### config.mk
export PLATFORM = asap7
export DESIGN_NAME = ram_port_arbiter_flat
export DESIGN_NICKNAME = d
export VERILOG_FILES = /design/src/rtl/ram_port_arbiter_if.sv /design/src/rtl/ram_port_arbiter.sv /design/src/flat_wrapper.sv
export SDC_FILE = /design/constraint.sdc
export NUM_CORES = 1
export LEC_CHECK = 0
export ABC_CLOCK_PERIOD_IN_PS = 200
export BUFFER_PORTS_ARGS = -buffer_cell BUFx3_ASAP7_75t_R
export CORE_ASPECT_RATIO = 0.9
export CORE_MARGIN = 1
export CORE_UTILIZATION = 45
export CORNER = BC
export CTS_BUF_LIST = BUFx4_ASAP7_75t_R BUFx8_ASAP7_75t_R
export DETAILED_ROUTE_END_ITERATION = 6
export PLACE_DENSITY = 0.76
export SETUP_SLACK_MARGIN = 15.0
export SYNTH_ARGS = -nofsm -noshare
export SYNTH_HDL_FRONTEND = slang
export SYNTH_SLANG_ARGS = --single-unit
### constraint.sdc
# times in ps, capacitances in fF
create_clock -name clock -period 200 [get_ports clock]
set_input_delay 30 -clock clock [delete_from_list [all_inputs] [get_ports clock]]
set_output_delay 30 -clock clock [all_outputs]
set_load 5 [all_outputs]
### src/rtl/ram_port_arbiter_if.sv
// Single-beat request/grant bus between one RAM master and the port-A arbiter.
// Read data comes back on rvalid/rdata a fixed number of cycles after the grant.
interface ram_port_arbiter_if #(
  parameter int ADDR_W = 16,
  parameter int DATA_W = 16
) ();
  logic              req;
  logic              we;
  logic [ADDR_W-1:0] addr;
  logic [DATA_W-1:0] wdata;
  logic              gnt;
  logic              rvalid;
  logic [DATA_W-1:0] rdata;

  modport master (output req, we, addr, wdata, input gnt, rvalid, rdata);
  modport slave  (input req, we, addr, wdata, output gnt, rvalid, rdata);
endinterface

### src/rtl/ram_port_arbiter.sv
// Port-A arbiter for the video/data RAM: burst-limited round-robin between the CPU (m0)
// and the auxiliary engine (m1), with in-order read return after the fixed RAM latency.
module ram_port_arbiter #(
  parameter int ADDR_W    = 16,
  parameter int DATA_W    = 16,
  parameter int RD_LAT    = 2,
  parameter int MAX_BURST = 8
) (
  input  logic               clock,
  input  logic               reset_n,
  ram_port_arbiter_if.slave  m0,
  ram_port_arbiter_if.slave  m1,
  output logic [ADDR_W-1:0]  ram_address,
  output logic [DATA_W-1:0]  ram_data,
  output logic               ram_wren,
  input  logic [DATA_W-1:0]  ram_q,
  output logic [1:0]         owner
);

  localparam int CNT_W = $clog2(MAX_BURST + 1);
  localparam logic [CNT_W-1:0] CNT_MAX = CNT_W'(MAX_BURST);
  localparam logic [CNT_W-1:0] CNT_ONE = CNT_W'(1);

  localparam logic [1:0] IDLE = 2'b00;
  localparam logic [1:0] OWN0 = 2'b01;
  localparam logic [1:0] OWN1 = 2'b10;

  logic [1:0]       state, state_nxt;
  logic [CNT_W-1:0] cnt, cnt_nxt;
  logic             gnt0, gnt1;
  logic             acc0, acc1;
  logic             rd_issue;
  logic [RD_LAT:0]  rd_vld_p;
  logic [RD_LAT:0]  rd_id_p;
  logic             rvalid0, rvalid1;
  logic [DATA_W-1:0] rdata_hold0, rdata_hold1;

  function automatic logic [CNT_W-1:0] sat_inc(input logic [CNT_W-1:0] c);
    return (c >= CNT_MAX) ? CNT_MAX : c + CNT_ONE;
  endfunction

  // Grant decision: the current owner keeps the port until the other master has waited
  // out a full burst; a handover grants the new owner in the same cycle.
  always_comb begin
    gnt0      = 1'b0;
    gnt1      = 1'b0;
    state_nxt = state;
    cnt_nxt   = cnt;
    case (state)
      OWN0: begin
        if (m0.req && (!m1.req || cnt < CNT_MAX)) begin
          gnt0    = 1'b1;
          cnt_nxt = sat_inc(cnt);
        end else if (m1.req) begin
          gnt1      = 1'b1;
          state_nxt = OWN1;
          cnt_nxt   = CNT_ONE;
        end else begin
          state_nxt = IDLE;
          cnt_nxt   = '0;
        end
      end
      OWN1: begin
        if (m1.req && (!m0.req || cnt < CNT_MAX)) begin
          gnt1    = 1'b1;
          cnt_nxt = sat_inc(cnt);
        end else if (m0.req) begin
          gnt0      = 1'b1;
          state_nxt = OWN0;
          cnt_nxt   = CNT_ONE;
        end else begin
          state_nxt = IDLE;
          cnt_nxt   = '0;
        end
      end
      default: begin
        if (m0.req) begin
          gnt0      = 1'b1;
          state_nxt = OWN0;
          cnt_nxt   = CNT_ONE;
        end else if (m1.req) begin
          gnt1      = 1'b1;
          state_nxt = OWN1;
          cnt_nxt   = CNT_ONE;
        end else begin
          state_nxt = IDLE;
          cnt_nxt   = '0;
        end
      end
    endcase
    // No beat may be accepted while reset is held, even with requests pending.
    if (!reset_n) begin
      gnt0 = 1'b0;
      gnt1 = 1'b0;
    end
  end

  assign m0.gnt = gnt0;
  assign m1.gnt = gnt1;
  assign acc0   = m0.req & gnt0;
  assign acc1   = m1.req & gnt1;
  assign owner  = state;

  always_ff @(posedge clock or negedge reset_n) begin
    if (!reset_n) begin
      state <= IDLE;
      cnt   <= '0;
    end else begin
      state <= state_nxt;
      cnt   <= cnt_nxt;
    end
  end

  // Stage p0: accepted beat registered onto RAM port A
  always_ff @(posedge clock or negedge reset_n) begin
    if (!reset_n) begin
      ram_address <= '0;
      ram_data    <= '0;
      ram_wren    <= 1'b0;
    end else if (acc0) begin
      ram_address <= m0.addr;
      ram_data    <= m0.wdata;
      ram_wren    <= m0.we;
    end else if (acc1) begin
      ram_address <= m1.addr;
      ram_data    <= m1.wdata;
      ram_wren    <= m1.we;
    end else begin
      ram_wren    <= 1'b0;
    end
  end

  // Stages p0..pRD_LAT: read tag (valid, issuer) travels alongside the RAM access
  assign rd_issue = (acc0 & ~m0.we) | (acc1 & ~m1.we);

  always_ff @(posedge clock or negedge reset_n) begin
    if (!reset_n) begin
      rd_vld_p <= '0;
      rd_id_p  <= '0;
    end else begin
      rd_vld_p <= {rd_vld_p[RD_LAT-1:0], rd_issue};
      rd_id_p  <= {rd_id_p[RD_LAT-1:0], acc1};
    end
  end

  assign rvalid0 = rd_vld_p[RD_LAT] & ~rd_id_p[RD_LAT];
  assign rvalid1 = rd_vld_p[RD_LAT] &  rd_id_p[RD_LAT];

  // Return stage: rdata follows ram_q during the pulse and then holds for that master
  always_ff @(posedge clock or negedge reset_n) begin
    if (!reset_n) begin
      rdata_hold0 <= '0;
      rdata_hold1 <= '0;
    end else begin
      if (rvalid0) rdata_hold0 <= ram_q;
      if (rvalid1) rdata_hold1 <= ram_q;
    end
  end

  assign m0.rvalid = rvalid0;
  assign m1.rvalid = rvalid1;
  assign m0.rdata  = rvalid0 ? ram_q : rdata_hold0;
  assign m1.rdata  = rvalid1 ? ram_q : rdata_hold1;

endmodule

### src/flat_wrapper.sv
// flat-port wrapper written by rule: the top's interface ports become plain ports
module ram_port_arbiter_flat 
#(
  parameter int ADDR_W    = 16,
  parameter int DATA_W    = 16,
  parameter int RD_LAT    = 2,
  parameter int MAX_BURST = 8
)
  (clock, reset_n, ram_address, ram_data, ram_wren, ram_q, owner, m0_req, m0_we, m0_addr, m0_wdata, m0_gnt, m0_rvalid, m0_rdata, m1_req, m1_we, m1_addr, m1_wdata, m1_gnt, m1_rvalid, m1_rdata);
  ram_port_arbiter_if #(.ADDR_W(ADDR_W), .DATA_W(DATA_W)) m0_i ();
  ram_port_arbiter_if #(.ADDR_W(ADDR_W), .DATA_W(DATA_W)) m1_i ();
  input  logic clock;
  input  logic reset_n;
  output logic [ADDR_W-1:0] ram_address;
  output logic [DATA_W-1:0] ram_data;
  output logic ram_wren;
  input  logic [DATA_W-1:0] ram_q;
  output logic [1:0] owner;
  input wire logic [$bits(m0_i.req)-1:0] m0_req;
  input wire logic [$bits(m0_i.we)-1:0] m0_we;
  input wire logic [$bits(m0_i.addr)-1:0] m0_addr;
  input wire logic [$bits(m0_i.wdata)-1:0] m0_wdata;
  output wire logic [$bits(m0_i.gnt)-1:0] m0_gnt;
  output wire logic [$bits(m0_i.rvalid)-1:0] m0_rvalid;
  output wire logic [$bits(m0_i.rdata)-1:0] m0_rdata;
  input wire logic [$bits(m1_i.req)-1:0] m1_req;
  input wire logic [$bits(m1_i.we)-1:0] m1_we;
  input wire logic [$bits(m1_i.addr)-1:0] m1_addr;
  input wire logic [$bits(m1_i.wdata)-1:0] m1_wdata;
  output wire logic [$bits(m1_i.gnt)-1:0] m1_gnt;
  output wire logic [$bits(m1_i.rvalid)-1:0] m1_rvalid;
  output wire logic [$bits(m1_i.rdata)-1:0] m1_rdata;
  assign m0_i.req = m0_req;
  assign m0_i.we = m0_we;
  assign m0_i.addr = m0_addr;
  assign m0_i.wdata = m0_wdata;
  assign m0_gnt = m0_i.gnt;
  assign m0_rvalid = m0_i.rvalid;
  assign m0_rdata = m0_i.rdata;
  assign m1_i.req = m1_req;
  assign m1_i.we = m1_we;
  assign m1_i.addr = m1_addr;
  assign m1_i.wdata = m1_wdata;
  assign m1_gnt = m1_i.gnt;
  assign m1_rvalid = m1_i.rvalid;
  assign m1_rdata = m1_i.rdata;
  ram_port_arbiter #(.ADDR_W(ADDR_W), .DATA_W(DATA_W), .RD_LAT(RD_LAT), .MAX_BURST(MAX_BURST)) u_core (.clock(clock), .reset_n(reset_n), .m0(m0_i), .m1(m1_i), .ram_address(ram_address), .ram_data(ram_data), .ram_wren(ram_wren), .ram_q(ram_q), .owner(owner));
endmodule
---- After elaboration in Yosys (flattened, before gate mapping) ----
Index checks and enable logic that the tools add are counted.
word-level totals
  bits in registers ....................... 77
  input port bits ......................... 86
  logic and storage cells ................. 66
  output and inout port bits .............. 71
operators by class
  order comparisons ....................... 2
  bitwise operators ....................... 10
  equality and inequality tests ........... 4
  reduce and logical (&&, ||, !) cells .... 8
  multiplexer cells ....................... 32
  add/subtract/negate cells ............... 1
operators by type and width
  operator               number
  $mux W16               6
  $mux W1                15
  $mux W4                3
  $mux W2                4
  $pmux W4 S2            1
  $and A1 B1 Y1          6
  $add A4 B1 Y4 const B  1
  $ge A4 B4 Y1 const B   1
  $lt A4 B4 Y1 const B   1
  $ne A2 B2 Y1 const B   2
  $pmux W1 S2            2
  $pmux W2 S2            1
  $not A1 Y1             3
  $eq A2 B1 Y1 const B   1
  $eq A2 B2 Y1 const B   1
  $logic_and A1 B1 Y1    2
  $logic_not A1 Y1       2
  $logic_or A1 B1 Y1     2
  $reduce_and A2 Y1      1
  $reduce_bool A2 Y1     1
  $or A1 B1 Y1           1

---- Depth between registers and ports, before layout ----
Gate-level depths: netlist (run 1).
  word-level depth ........................ 9
  depth in mapped cells ................... 6
  mapped depth without buffers ............ 4

---- Worst setup path after synthesis (run 1) ----
OpenSTA, ideal clock, no wires.
  path type ............................... register -> register
  start ................................... reg u_core.state[0], in the netlist u_core.owner[0]
  end ..................................... reg u_core.ram_address[10]
  required time ........................... 185.2 ps
  slack ................................... 19.7 ps
  setup time .............................. 14.8 ps
  arrival time ............................ 165.5 ps
  buffers on the path ..................... 1
  stages on the path, launching flop included .. 6
  period minus slack after synthesis ...... 180.3 ps
  cell sequence ........................... DFFASRHQNx1 > INVx2 > AND4x2 > BUFx2 > OR4x1 > OA211x2
on the way
  cells in the longest elaborated chain, start to end .. 5
  elaborated cells between the ends (all ways) .. 10
  those cells by class .................... 2 x eq/ne; 5 x mux; 2 x bitwise; 1 x reduce/logical
ends and longest elaborated chain
  element                                                line                                              RTL
  from (decl)                                            ram_port_arbiter.sv:28                            logic [1:0] state, state_nxt;
  from (signal assigned)                                 ram_port_arbiter.sv:109                           state <= state_nxt;
  $eq A2 B2 Y1 / $eq A2 B1 Y1 (equally long branches)    ram_port_arbiter.sv:49                            case (state)
  $pmux W1 S2                                            ram_port_arbiter.sv:49
  $mux W1                                                ram_port_arbiter.sv:92                            if (!reset_n) begin
  $and A1 B1 Y1 (on tied branches)                       ram_port_arbiter.sv:100, ram_port_arbiter.sv:101
  $mux W16 / $reduce_bool A2 Y1 (equally long branches)  n/a
  to (signal assigned)                                   ram_port_arbiter.sv:121                           ram_address <= m0.addr;
  to (signal assigned)                                   ram_port_arbiter.sv:125                           ram_address <= m1.addr;
  to (decl)                                              ram_port_arbiter.sv:13                            output logic [ADDR_W-1:0] ram_address,
Parallel ways exist; a longest one is shown, timed or not.
A chain may end at the register's enable or synchronous reset.

---- Worst setup path in the final report (run 1) ----
  start ................................... reg u_core.rd_vld_p[2]
  end ..................................... out m0_rdata[6]
on the way
  cells in the longest elaborated chain, start to end .. 2
ends and longest elaborated chain
  element                 line                     RTL
  from (decl)             ram_port_arbiter.sv:33   logic [RD_LAT:0] rd_vld_p;
  from (signal assigned)  ram_port_arbiter.sv:141  rd_vld_p <= {rd_vld_p[RD_LAT-1:0], rd_issue};
  $and A1 B1 Y1           ram_port_arbiter.sv:146  assign rvalid0 = rd_vld_p[RD_LAT] & ~rd_id_p[RD_LAT];
  $mux W16                ram_port_arbiter.sv:162  assign m0.rdata = rvalid0 ? ram_q : rdata_hold0;
  to (decl)               flat_wrapper.sv:25       output wire logic [$bits(m0_i.rdata)-1:0] m0_rdata;
Every way passes these cells.

==> results of run 1 <==
==> power by group through the flow <==
stage	clock, mW	sequential, mW	combinational (mW)
2_1_floorplan	0	0.700	0.544
3_3_place_gp	0	0.703	0.801
3_5_place_dp	0	0.705	0.808
4_1_cts	0.374	0.696	0.936
5_1_grt	0.394	0.712	1.01
6_report	0.371	0.707	0.983
==> cells in the final DEF, fill, tap and decap left out, types with 5 or more instances in the layout <==
cell type and n:
BUFx12f 7, INVx2 5, INVx1 43, NAND2x2 15
BUFx6f 41, BUFx3 149, BUFx2 22, OA211x2 33
DFFASRHQNx1 77, BUFx4f 9, NAND2x1 21, BUFx4 10
TIEHIx1 77, OA21x2 69, OR4x1 36, OR3x1 35
OR2x2 32
==> per-stage QoR <==
stage	instance area, sq um	hold slack, ps	utilization (%)	setup slack (ps)	instances
after global placement	78.5	31.1	59.8	22.1	718
after CTS	86.6	0.140	66.0	-20.9	772
after floorplan	63.9	13.1	-	19.7	501
final	89.5	8.44	68.2	-24.0	791
after detailed placement	78.5	31.1	59.8	20.0	718
after global routing	89.5	6.30	68.2	-30.7	791
==> flip-flops by register name (all words and copies together), names as in the netlist <==
register	flops
u_core.rd_vld_p	3
u_core.rdata_hold0	16
u_core.owner	2
u_core.ram_wren	1
u_core.rdata_hold1	16
u_core.ram_address	16
u_core.rd_id_p	3
u_core.ram_data	16
u_core.cnt	4
==> tightest hold or removal path: cells and delay by family <==
family	cells	cell delay, ps
buf+inv	3	48
==> synthesized netlist by cell type <==
cell type	count	area, sq um
AO32x1	1	0.117
BUFx4f	2	0.233
DFFASRHQNx1	77	29.2
OA21x2	69	7.04
BUFx3	4	0.350
NAND3x1	1	0.160
AND4x1	1	0.102
INVx1	46	2.01
OR3x1	35	3.06
NAND2x1	36	3.15
XOR2x2	2	0.321
INVx2	1	0.0583
TIEHIx1	1	0.0437
OAI21x1	4	0.467
AND2x4	1	0.146
AO21x1	2	0.175
BUFx6f	5	0.729
OR2x2	33	2.89
AND4x2	2	0.233
AND2x2	4	0.350
OR4x1	36	3.67
AND3x1	4	0.350
BUFx2	24	1.75
INVx4	1	0.0875
OA211x2	33	3.85
==> per-layer routing <==
layer,up-vias,track usage [%],share of wire (%)
M1,1941,-,-
M2,2814,23.1,33
M3,502,20.8,48
M4,86,4.87,15
M5,2,4.31,4.9
M6,0,0,0
M7,-,0,0
==> logic make-up (layout without fill, tap and decap cells) <==
kind of cell | Yosys count | after routing
AND/OR/NAND/NOR | 153 | 153
other | 1 | 77
XOR/XNOR | 2 | 2
buffers and inverters | 83 | 293
AO/OA/AOI/OAI | 109 | 109
flip-flops | 77 | 77
==> area by class of cell <==
class                      instances  area [sq um]
tie                               77          3.37
tap                               80          2.33
clock inverter                     4         0.262
fill                             614          41.7
multi-input combinational        264          27.1
inverter                          48          2.25
clock buffer                      12          1.37
timing repair buffer             229          23.7
sequential                        77          29.2
==> repair_timing <==
| item | CTS | global route |
|---|---|---|
| endpoints found under the hold margin | 33 | 1 |
| hold buffers | 21 | 1 |
| endpoints found under the setup margin | 36 | 68 |
| cloned | 6 | 4 |
| setup buffers | 11 | 14 |
| gates resized for setup | 96 | 29 |
| pin swaps | 8 | 23 |
==> worst paths after layout <==
path	cells past startpoint	to	start
setup / recovery	6	m0_rdata[6]	u_core.rd_vld_p[2]
setup reg to reg	7	u_core.ram_data[3]	u_core.owner[1]
max in group asynchronous	3	u_core.ram_data[7]	reset_n
min in group clock	4	u_core.ram_wren	m1_we
hold reg to reg	1	u_core.rd_id_p[1]	u_core.rd_id_p[0]
hold / removal	3	u_core.ram_address[2]	reset_n
==> out/results.txt, run 1 <==
row cnt: 40
failing checks: negative setup slack
drt pass-1 iters: 4
worst setup margin: -24.0 ps
Power Density: 23000 mW/mm^2
Worst slew margin: 62.0%
core area: 131 sq um
CTS clk-pin slew, worst paths: 18 ps
RSZ-0062 raised after global routing: yes
H-tree Lvls: 3
TNS Setup: -619 ps
crit path DAT: 194 ps
YS warnings: 1
WL M3: 804 um
Clock Sinks: 77
vias in the first global route: 4973
CTS tree: done
share of layout cells above drive strength 1: 57.7%
worst-margin pin slew: 122 ps
Die ar.: 185 sq um
CP startpoint kind: flip-flop
Residual DRC: 0
Required @ worst endpoint: 170 ps
clock latency on the worst-skew pair: 47 ps
largest net degree at the start of global routing: 73
fin crit period: 224 ps
Compound-Gate Fraction of Synth Area: 19.2%
Final Cycle Share: 112%
Cell Chain, Critical Path: INVx1 -> NAND2x1 -> BUFx10 -> NAND2x1 -> OA21x2 -> BUFx3
root buf cell: BUFx4
Die Y: 13.0 um
synthesized area: 60.5 sq um
Switching Share: 34.9%
cell repeated most along the worst path: NAND2x1
Comb pwr share: 47.7%
Worst Skew: 2.11 ps
delay-heaviest family, CP: buffers and inverters
leakage power: 55.2 nW
XOR/XNOR Fraction of Synth Area: 0.530%
HPWL after DPL: 1.06 mm
final hold viol count: 0
routed length on M2: 554 um
largest family of logic cells by synthesized area: simple AND/OR/NAND/NOR gates
result of the run: finished, violations left
post-synth cell types: 25
Num CTS Buffers: 9
post-synthesis sequential area ratio: 48.2%
Switch Pwr: 719 uW
PortBufs: 156
Die X: 14.2 um
total wire length: 1.69 mm
area share of fa/ha/maj cells after synthesis: 0%
Power Total: 2.06 mW
grt ovf: 0
first-pass GRT wire length: 2.48 mm
GPL Wtd Cong: 0.568
Crit path largest cell delay: 46 ps
IO Pins: 157
Total Nets Final: 792
routed wl M4: 247 um
Seq cells post-synth: 77
routed length per instance: 2.14 um
max-slew violation count: 0
Gate Count Post-Synth: 425
Antenna Cells: 0
clock buffer depth: 2
GRT Total Usage: 10.7%
post-synthesis simple-gate area fraction: 23.3%
fmax: 4.47 GHz
CP Max Fanout: 17
Final ANT Viol Nets: 0
MaxCap Viol Count: 0
Vias/cell: 6.76
Mapped Avg Cell Area: 0.142 sq um
final setup vio count: 35
Area growth syn-to-layout: 47.9%
Initial Util: 46.1%
Seq pwr share: 34.3%
HP Class: in -> async
Max VDD drop: 6950 uV
CP Capture Type: output port
Crit Path Category: reg -> out
total vias in the final route: 5345
DR iter-0 viols: 141
power share of the clock group: 18.0%
worst path bufs/invs: 3
CP max-delay cell: DFFASRHQNx1
P_int: 1.34 mW
r2r setup slk: 0.7 ps
(Power assumes the default switching activity.)
==> run 2: changes to the inputs <==
--- a/config.mk
+++ b/config.mk
@@ -9,11 +9,11 @@
 export BUFFER_PORTS_ARGS = -buffer_cell BUFx3_ASAP7_75t_R
 export CORE_ASPECT_RATIO = 0.9
 export CORE_MARGIN = 1
-export CORE_UTILIZATION = 45
+export CORE_UTILIZATION = 30
 export CORNER = BC
 export CTS_BUF_LIST = BUFx4_ASAP7_75t_R BUFx8_ASAP7_75t_R
 export DETAILED_ROUTE_END_ITERATION = 6
-export PLACE_DENSITY = 0.76
+export PLACE_DENSITY = 0.56
 export SETUP_SLACK_MARGIN = 15.0
 export SYNTH_ARGS = -nofsm -noshare
 export SYNTH_HDL_FRONTEND = slang
==> run 2 against run 1 <==
Net effect:
- largest power group unchanged
- clock skew is 0.83 ps higher
- routed wire length is 5.0% higher
- global-route usage decreased by 2.5 points
- via count rose by 0.80%
- final cell count is 3.5% higher
- die area grew 42%
- critical path type unchanged
- register-to-register slack about the same
- sequential share of layout area shrank 0.73 points
- first-iteration DRC count decreased by 48%
- the run still ends with negative setup slack unresolved
- fmax is 0.88% higher
- total power grew 2.8%
- clock-buffer cell count unchanged
==> out/results.txt, run 2 (synthesized netlist as in run 1, its figures left out) <==
Total Nets Final: 803 (+1.4%)
H-tree Lvls: 3 (unchanged)
HPWL after DPL: 1.18 mm (+11%)
Area growth syn-to-layout: 51.3%
drt pass-1 iters: 4 (unchanged)
routed length on M2: 689 um (+24%)
final setup vio count: 34 (-2.9%)
Final Cycle Share: 111% (-0.98 points)
Vias/cell: 6.58 (-2.6%)
Worst Skew: 2.95 ps (+0.835 ps)
DR iter-0 viols: 73 (-48%)
crit path DAT: 192 ps (-2 ps)
routed wl M4: 218 um (-12%)
fin crit period: 222 ps (-1.96 ps)
total vias in the final route: 5388 (+0.80%)
Required @ worst endpoint: 170 ps (about the same)
worst slack, placed: 14.1 ps (-5.93 ps)
final std cells w/o fill: 819 (+3.5%)
root buf cell: BUFx4
Crit Path Category: reg -> out
GPL Wtd Cong: 0.556 (-2.0%)
WL M3: 812 um (+1.0%)
Die Y: 15.5 um (+19%)
Crit path largest cell delay: 48 ps (+2 ps)
result of the run: finished, violations left
Initial Util: 30.7% (-15 points)
Final ANT Viol Nets: 0 (unchanged)
IO Pins: 157 (unchanged)
Power Density: 23200 mW/mm^2 (+0.54%)
Die ar.: 263 sq um (+42%)
worst-margin pin slew: 188 ps (+66.2 ps)
Residual DRC: 0 (unchanged)
row cnt: 49 (+23%)
max-slew violation count: 0 (unchanged)
Hold WS: 6.66 ps (-1.78 ps)
first-pass GRT wire length: 2.74 mm (+11%)
Antenna Cells: 0 (unchanged)
GRT Total Usage: 8.25% (-2.5 points)
CP Max Fanout: 4 (-13)
MaxCap Viol Count: 0 (unchanged)
most frequent cells in the layout: 161 x BUFx3, 77 x DFFASRHQNx1, 77 x TIEHIx1
CTS clk-pin slew, worst paths: 19 ps (about the same)
Post-Place Cells: 739 (+2.9%)
clock buffer depth: 2 (unchanged)
vias in the first global route: 5016 (+0.86%)
routed length per instance: 2.17 um (+1.4%)
Worst slew margin: 41.3% (-21 points)
RSZ-0062 raised after global routing: yes
Max VDD drop: 6720 uV (-3.4%)
Die X: 17.0 um (+19%)
CP Capture Type: output port
final hold viol count: 0 (unchanged)
clock latency on the worst-skew pair: 47 ps (about the same)
failing checks: negative setup slack
largest net degree at the start of global routing: 70 (-4.1%)
CP max-delay cell: DFFASRHQNx1
total wire length: 1.77 mm (+5.0%)
Num CTS Buffers: 9 (unchanged)
HP Class: in -> async
fmax: 4.50 GHz (+0.88%)
Clock Sinks: 77 (unchanged)
grt ovf: 0 (unchanged)
Cell Chain, Critical Path: BUFx3 -> OR3x1 -> NAND3x1 -> AND2x2 -> BUFx6f
leakage power: 56.5 nW (+2.2%)
most common cell after layout, fill and taps aside: BUFx3
PortBufs: 156 (unchanged)
worst setup margin: -22.0 ps (+1.96 ps)
CTS tree: done
CP startpoint kind: flip-flop
share of layout cells above drive strength 1: 59.2% (+1.6 points)
core area: 197 sq um (+50%)
==> run 2: cell types whose count changed in the layout (fill, tap and decap cells not counted), sizes merged <==
cell  change
BUF      +11
INV       -1
==> run 2: metrics by stage <==
stage / utilization, % / setup TNS, ps / cell area, sq um / power (mW)
CTS: 45.9 / -692 / 90.6 / 2.11
global route: 46.5 / -982 / 91.6 / 2.18
finish: 46.5 / -600 / 91.6 / 2.12
global placement: 40.2 / 0 / 79.3 / 1.51
floorplan: - / 0 / 63.9 / 1.24
detailed placement: 40.2 / 0 / 79.3 / 1.52
==> run 2: layout make-up <==
type / count / area (sq um)
sequential: 77 / 29.2
inverter: 48 / 2.23
multi-input combinational: 264 / 27.5
tap: 98 / 2.86
tie: 77 / 3.37
fill: 977 / 106
timing repair buffer: 240 / 24.9
clock inverter: 3 / 0.248
clock buffer: 12 / 1.37
==> run 2: path summary, 6_finish.rpt <==
check                                  start            endpoint  slack [ps]  depth (start not counted)
max                            u_core.cnt[3]              m1_gnt         -22                          5
min                                  reset_n       u_core.cnt[0]           7                          3
max reg2reg                  u_core.owner[1]  u_core.ram_data[5]         0.5                          8
min reg2reg                u_core.rd_id_p[0]   u_core.rd_id_p[1]          31                          1
max in group asynchronous            reset_n       u_core.cnt[1]         125                          3
min in group clock                     m1_we     u_core.ram_wren           8                          4
==> run 2: what timing repair did <==
item | CTS | global route
cloned | 11 | 0
endpoints found under the hold margin | 23 | 0
hold buffers | 15 | 0
resized for setup | 135 | 14
setup buffers | 34 | 5
endpoints found under the setup margin | 63 | 70
pin swaps | 12 | 7
==> run 2: routing by layer <==
metal  track usage [%]  share of wire [%]
M7                   0                  0
M6                   0                  0
M5                2.31                3.0
M4                3.24                 12
M3                15.3                 46
M2                19.7                 39
==> run 2: power breakdown <==
| group | leakage (nW) | switching, mW | internal, mW |
|---|---|---|---|
| registers | 9.13 | 0.0635 | 0.645 |
| clock network | 1.24 | 0.209 | 0.173 |
| logic | 46.1 | 0.464 | 0.565 |
==> run 2: worst max-delay path: cells and delay by family (launching register included) <==
family | cells | cell delay (ps)
buffers and inverters | 2 | 34
flip-flops | 1 | 48
AND/OR/NAND/NOR | 3 | 61
==> run 3: changes to the inputs <==
--- a/config.mk
+++ b/config.mk
@@ -15,6 +15,7 @@
 export DETAILED_ROUTE_END_ITERATION = 6
 export PLACE_DENSITY = 0.56
 export SETUP_SLACK_MARGIN = 15.0
+export SKIP_LAST_GASP = 1
 export SYNTH_ARGS = -nofsm -noshare
 export SYNTH_HDL_FRONTEND = slang
 export SYNTH_SLANG_ARGS = --single-unit
==> run 3 against run 2 <==
Net effect:
- clock power about the same
- the flow still finishes with violations (negative setup slack)
- largest power group unchanged
- critical endpoint unchanged
- critical path depth is the same
- register-to-register slack lost 11 ps
- fmax down 1.5%
==> out/results.txt, run 3 (synthesized netlist as in run 1, its figures left out) <==
CP startpoint kind: flip-flop
Die Y: 15.5 um (unchanged)
total vias in the final route: 5378 (-0.19%)
Crit Path Category: reg -> out
core area: 197 sq um (unchanged)
routed length per instance: 2.18 um (+0.46%)
root buf cell: BUFx4
GPL Wtd Cong: 0.556 (unchanged)
multi-input logic area: 27.7 sq um (+1.0%)
HPWL after DPL: 1.18 mm (unchanged)
Crit path largest cell delay: 48 ps (about the same)
M2 Resource Use GR: 19.8% (about the same)
largest net degree at the start of global routing: 70 (unchanged)
worst slack, placed: 14.1 ps (unchanged)
Clock Sinks: 77 (unchanged)
HP Class: in -> async
Power Total: 2.13 mW (+0.43%)
IO Pins: 157 (unchanged)
GRT busiest layer: M2
CTS tree: done
crit path DAT: 195 ps (+3 ps)
Max VDD drop: 6680 uV (-0.56%)
power share of the clock group: 18.0% (about the same)
RSZ-0062 raised after global routing: yes
Cell Chain, Critical Path: BUFx3 -> OR3x1 -> NAND3x1 -> AND2x2 -> BUFx6f
CTS clk-pin slew, worst paths: 19 ps (about the same)
CP max-delay cell: DFFASRHQNx1
total wire length: 1.79 mm (+1.1%)
Final Cycle Share: 113% (+1.7 points)
CP Capture Type: output port
worst setup margin: -25.4 ps (-3.42 ps)
Die ar.: 263 sq um (unchanged)
leakage power: 56.9 nW (+0.74%)
Num CTS Buffers: 9 (unchanged)
Total Nets Final: 808 (+0.62%)
share of layout cells above drive strength 1: 59.9% (+0.69 points)
drt pass-1 iters: 2 (-2)
Seq pwr share: 33.4% (about the same)
clock buffer depth: 2 (unchanged)
Initial Util: 30.7% (unchanged)
clock latency on the worst-skew pair: 48 ps (about the same)
Fill cells: 983 (+0.61%)
CP Max Fanout: 4 (unchanged)
Die X: 17.0 um (unchanged)
Residual DRC: 0 (unchanged)
Vias/cell: 6.53 (-0.79%)
Area growth syn-to-layout: 52.1%
GRT M3 Usage: 15.3% (about the same)
Worst slew margin: 42.9% (+1.6 points)
H-tree Lvls: 3 (unchanged)
failing checks: negative setup slack
most frequent cells in the layout: 170 x BUFx3, 77 x DFFASRHQNx1, 77 x TIEHIx1
fmax: 4.44 GHz (-1.5%)
DR iter-0 viols: 92 (+26%)
Critical R2R Launch: u_core.owner[1]
capture point of the worst reg-to-reg path: u_core.ram_data[5]
result of the run: finished, violations left
register area: 29.2 sq um (unchanged)
most common cell after layout, fill and taps aside: BUFx3
grt ovf: 0 (unchanged)
P_int: 1.39 mW (+0.24%)
row cnt: 49 (unchanged)
Power Density: 23100 mW/mm^2 (-0.11%)
final hold viol count: 0 (unchanged)
worst-margin pin slew: 183 ps (-5.08 ps)
first-pass GRT wire length: 2.74 mm (unchanged)
vias in the first global route: 5017 (+0.020%)
GRT Total Usage: 8.26% (about the same)
PortBufs: 156 (unchanged)
reg2reg path depth: 9 (+1)
Final ANT Viol Nets: 0 (unchanged)
r2r setup slk: -11 ps (-11 ps)
MaxCap Viol Count: 0 (unchanged)
Comb pwr share: 48.6% (about the same)
Switching Share: 34.9% (+0.13 points)
final std cells w/o fill: 824 (+0.61%)
max-slew violation count: 0 (unchanged)
Required @ worst endpoint: 170 ps (about the same)
Switch Pwr: 743 uW (+0.81%)
Antenna Cells: 0 (unchanged)
Worst Skew: 3.04 ps (+0.0955 ps)
fin crit period: 225 ps (+3.42 ps)
final setup vio count: 66 (+94%)
Hold WS: 6.20 ps (-0.454 ps)
M4 Use GR: 3.19% (-0.045 points)
Post-Place Cells: 739 (unchanged)
run 3: through the flow:
step / setup TNS (ps) / utilization [%] / area (sq um)
2_1_floorplan: 0 / - / 63.9
3_3_place_gp: 0 / 40.2 / 79.3
3_5_place_dp: 0 / 40.2 / 79.3
4_1_cts: -704 / 45.6 / 89.9
5_1_grt: -1405 / 46.7 / 92.1
6_report: -948 / 46.7 / 92.1
run 3: worst max path at each step:
stage                               start                     end  depth (start not counted)
after floorplan           u_core.owner[0]  u_core.ram_address[10]                          5
after global placement    u_core.owner[0]      u_core.ram_data[4]                          5
after detailed placement  u_core.owner[0]      u_core.ram_data[4]                          5
after CTS                   u_core.cnt[3]                  m1_gnt                          5
after global routing        u_core.cnt[3]                  m1_gnt                          5
final                       u_core.cnt[3]                  m1_gnt                          5
run 3: layout make-up:
class / instances / area share [%]
clock inverter: 3 / 0.269
sequential: 77 / 31.7
multi-input combinational: 264 / 30.1
clock buffer: 12 / 1.49
inverter: 48 / 2.41
timing repair buffer: 245 / 27.2
tie: 77 / 3.66
tap: 98 / 3.10
run 3: power groups by stage:
stage	Sequential, mW	Combinational [mW]	Clock [mW]
floorplan	0.700	0.544	0
global placement	0.704	0.810	0
detailed placement	0.705	0.815	0
CTS	0.704	0.991	0.391
global route	0.715	1.07	0.409
finish	0.711	1.04	0.384
run 3: per-layer routing:
layer / routed length (um) / vias up
M4: 211 / 66
M5: 56 / 2
M2: 696 / 2939
M6: 0 / 0
M1: - / 1972
M3: 828 / 399
M7: 0 / -
run 3: repair_timing:
| item | 4_1_cts | 5_1_grt |
|---|---|---|
| pin swaps | 11 | 35 |
| gates cloned | 11 | 1 |
| resized for setup | 113 | 31 |
| hold buffers | 15 | 0 |
| setup endpoints to repair | 63 | 70 |
| hold endpoints to repair | 23 | 0 |
| setup buffers | 34 | 9 |
run 3: critical path, delay by kind of cell, from the launching register on:
kind / cells / cell delay (ps)
AND/OR/NAND/NOR: 3 / 64
buffers and inverters: 2 / 34
flip-flops: 1 / 48
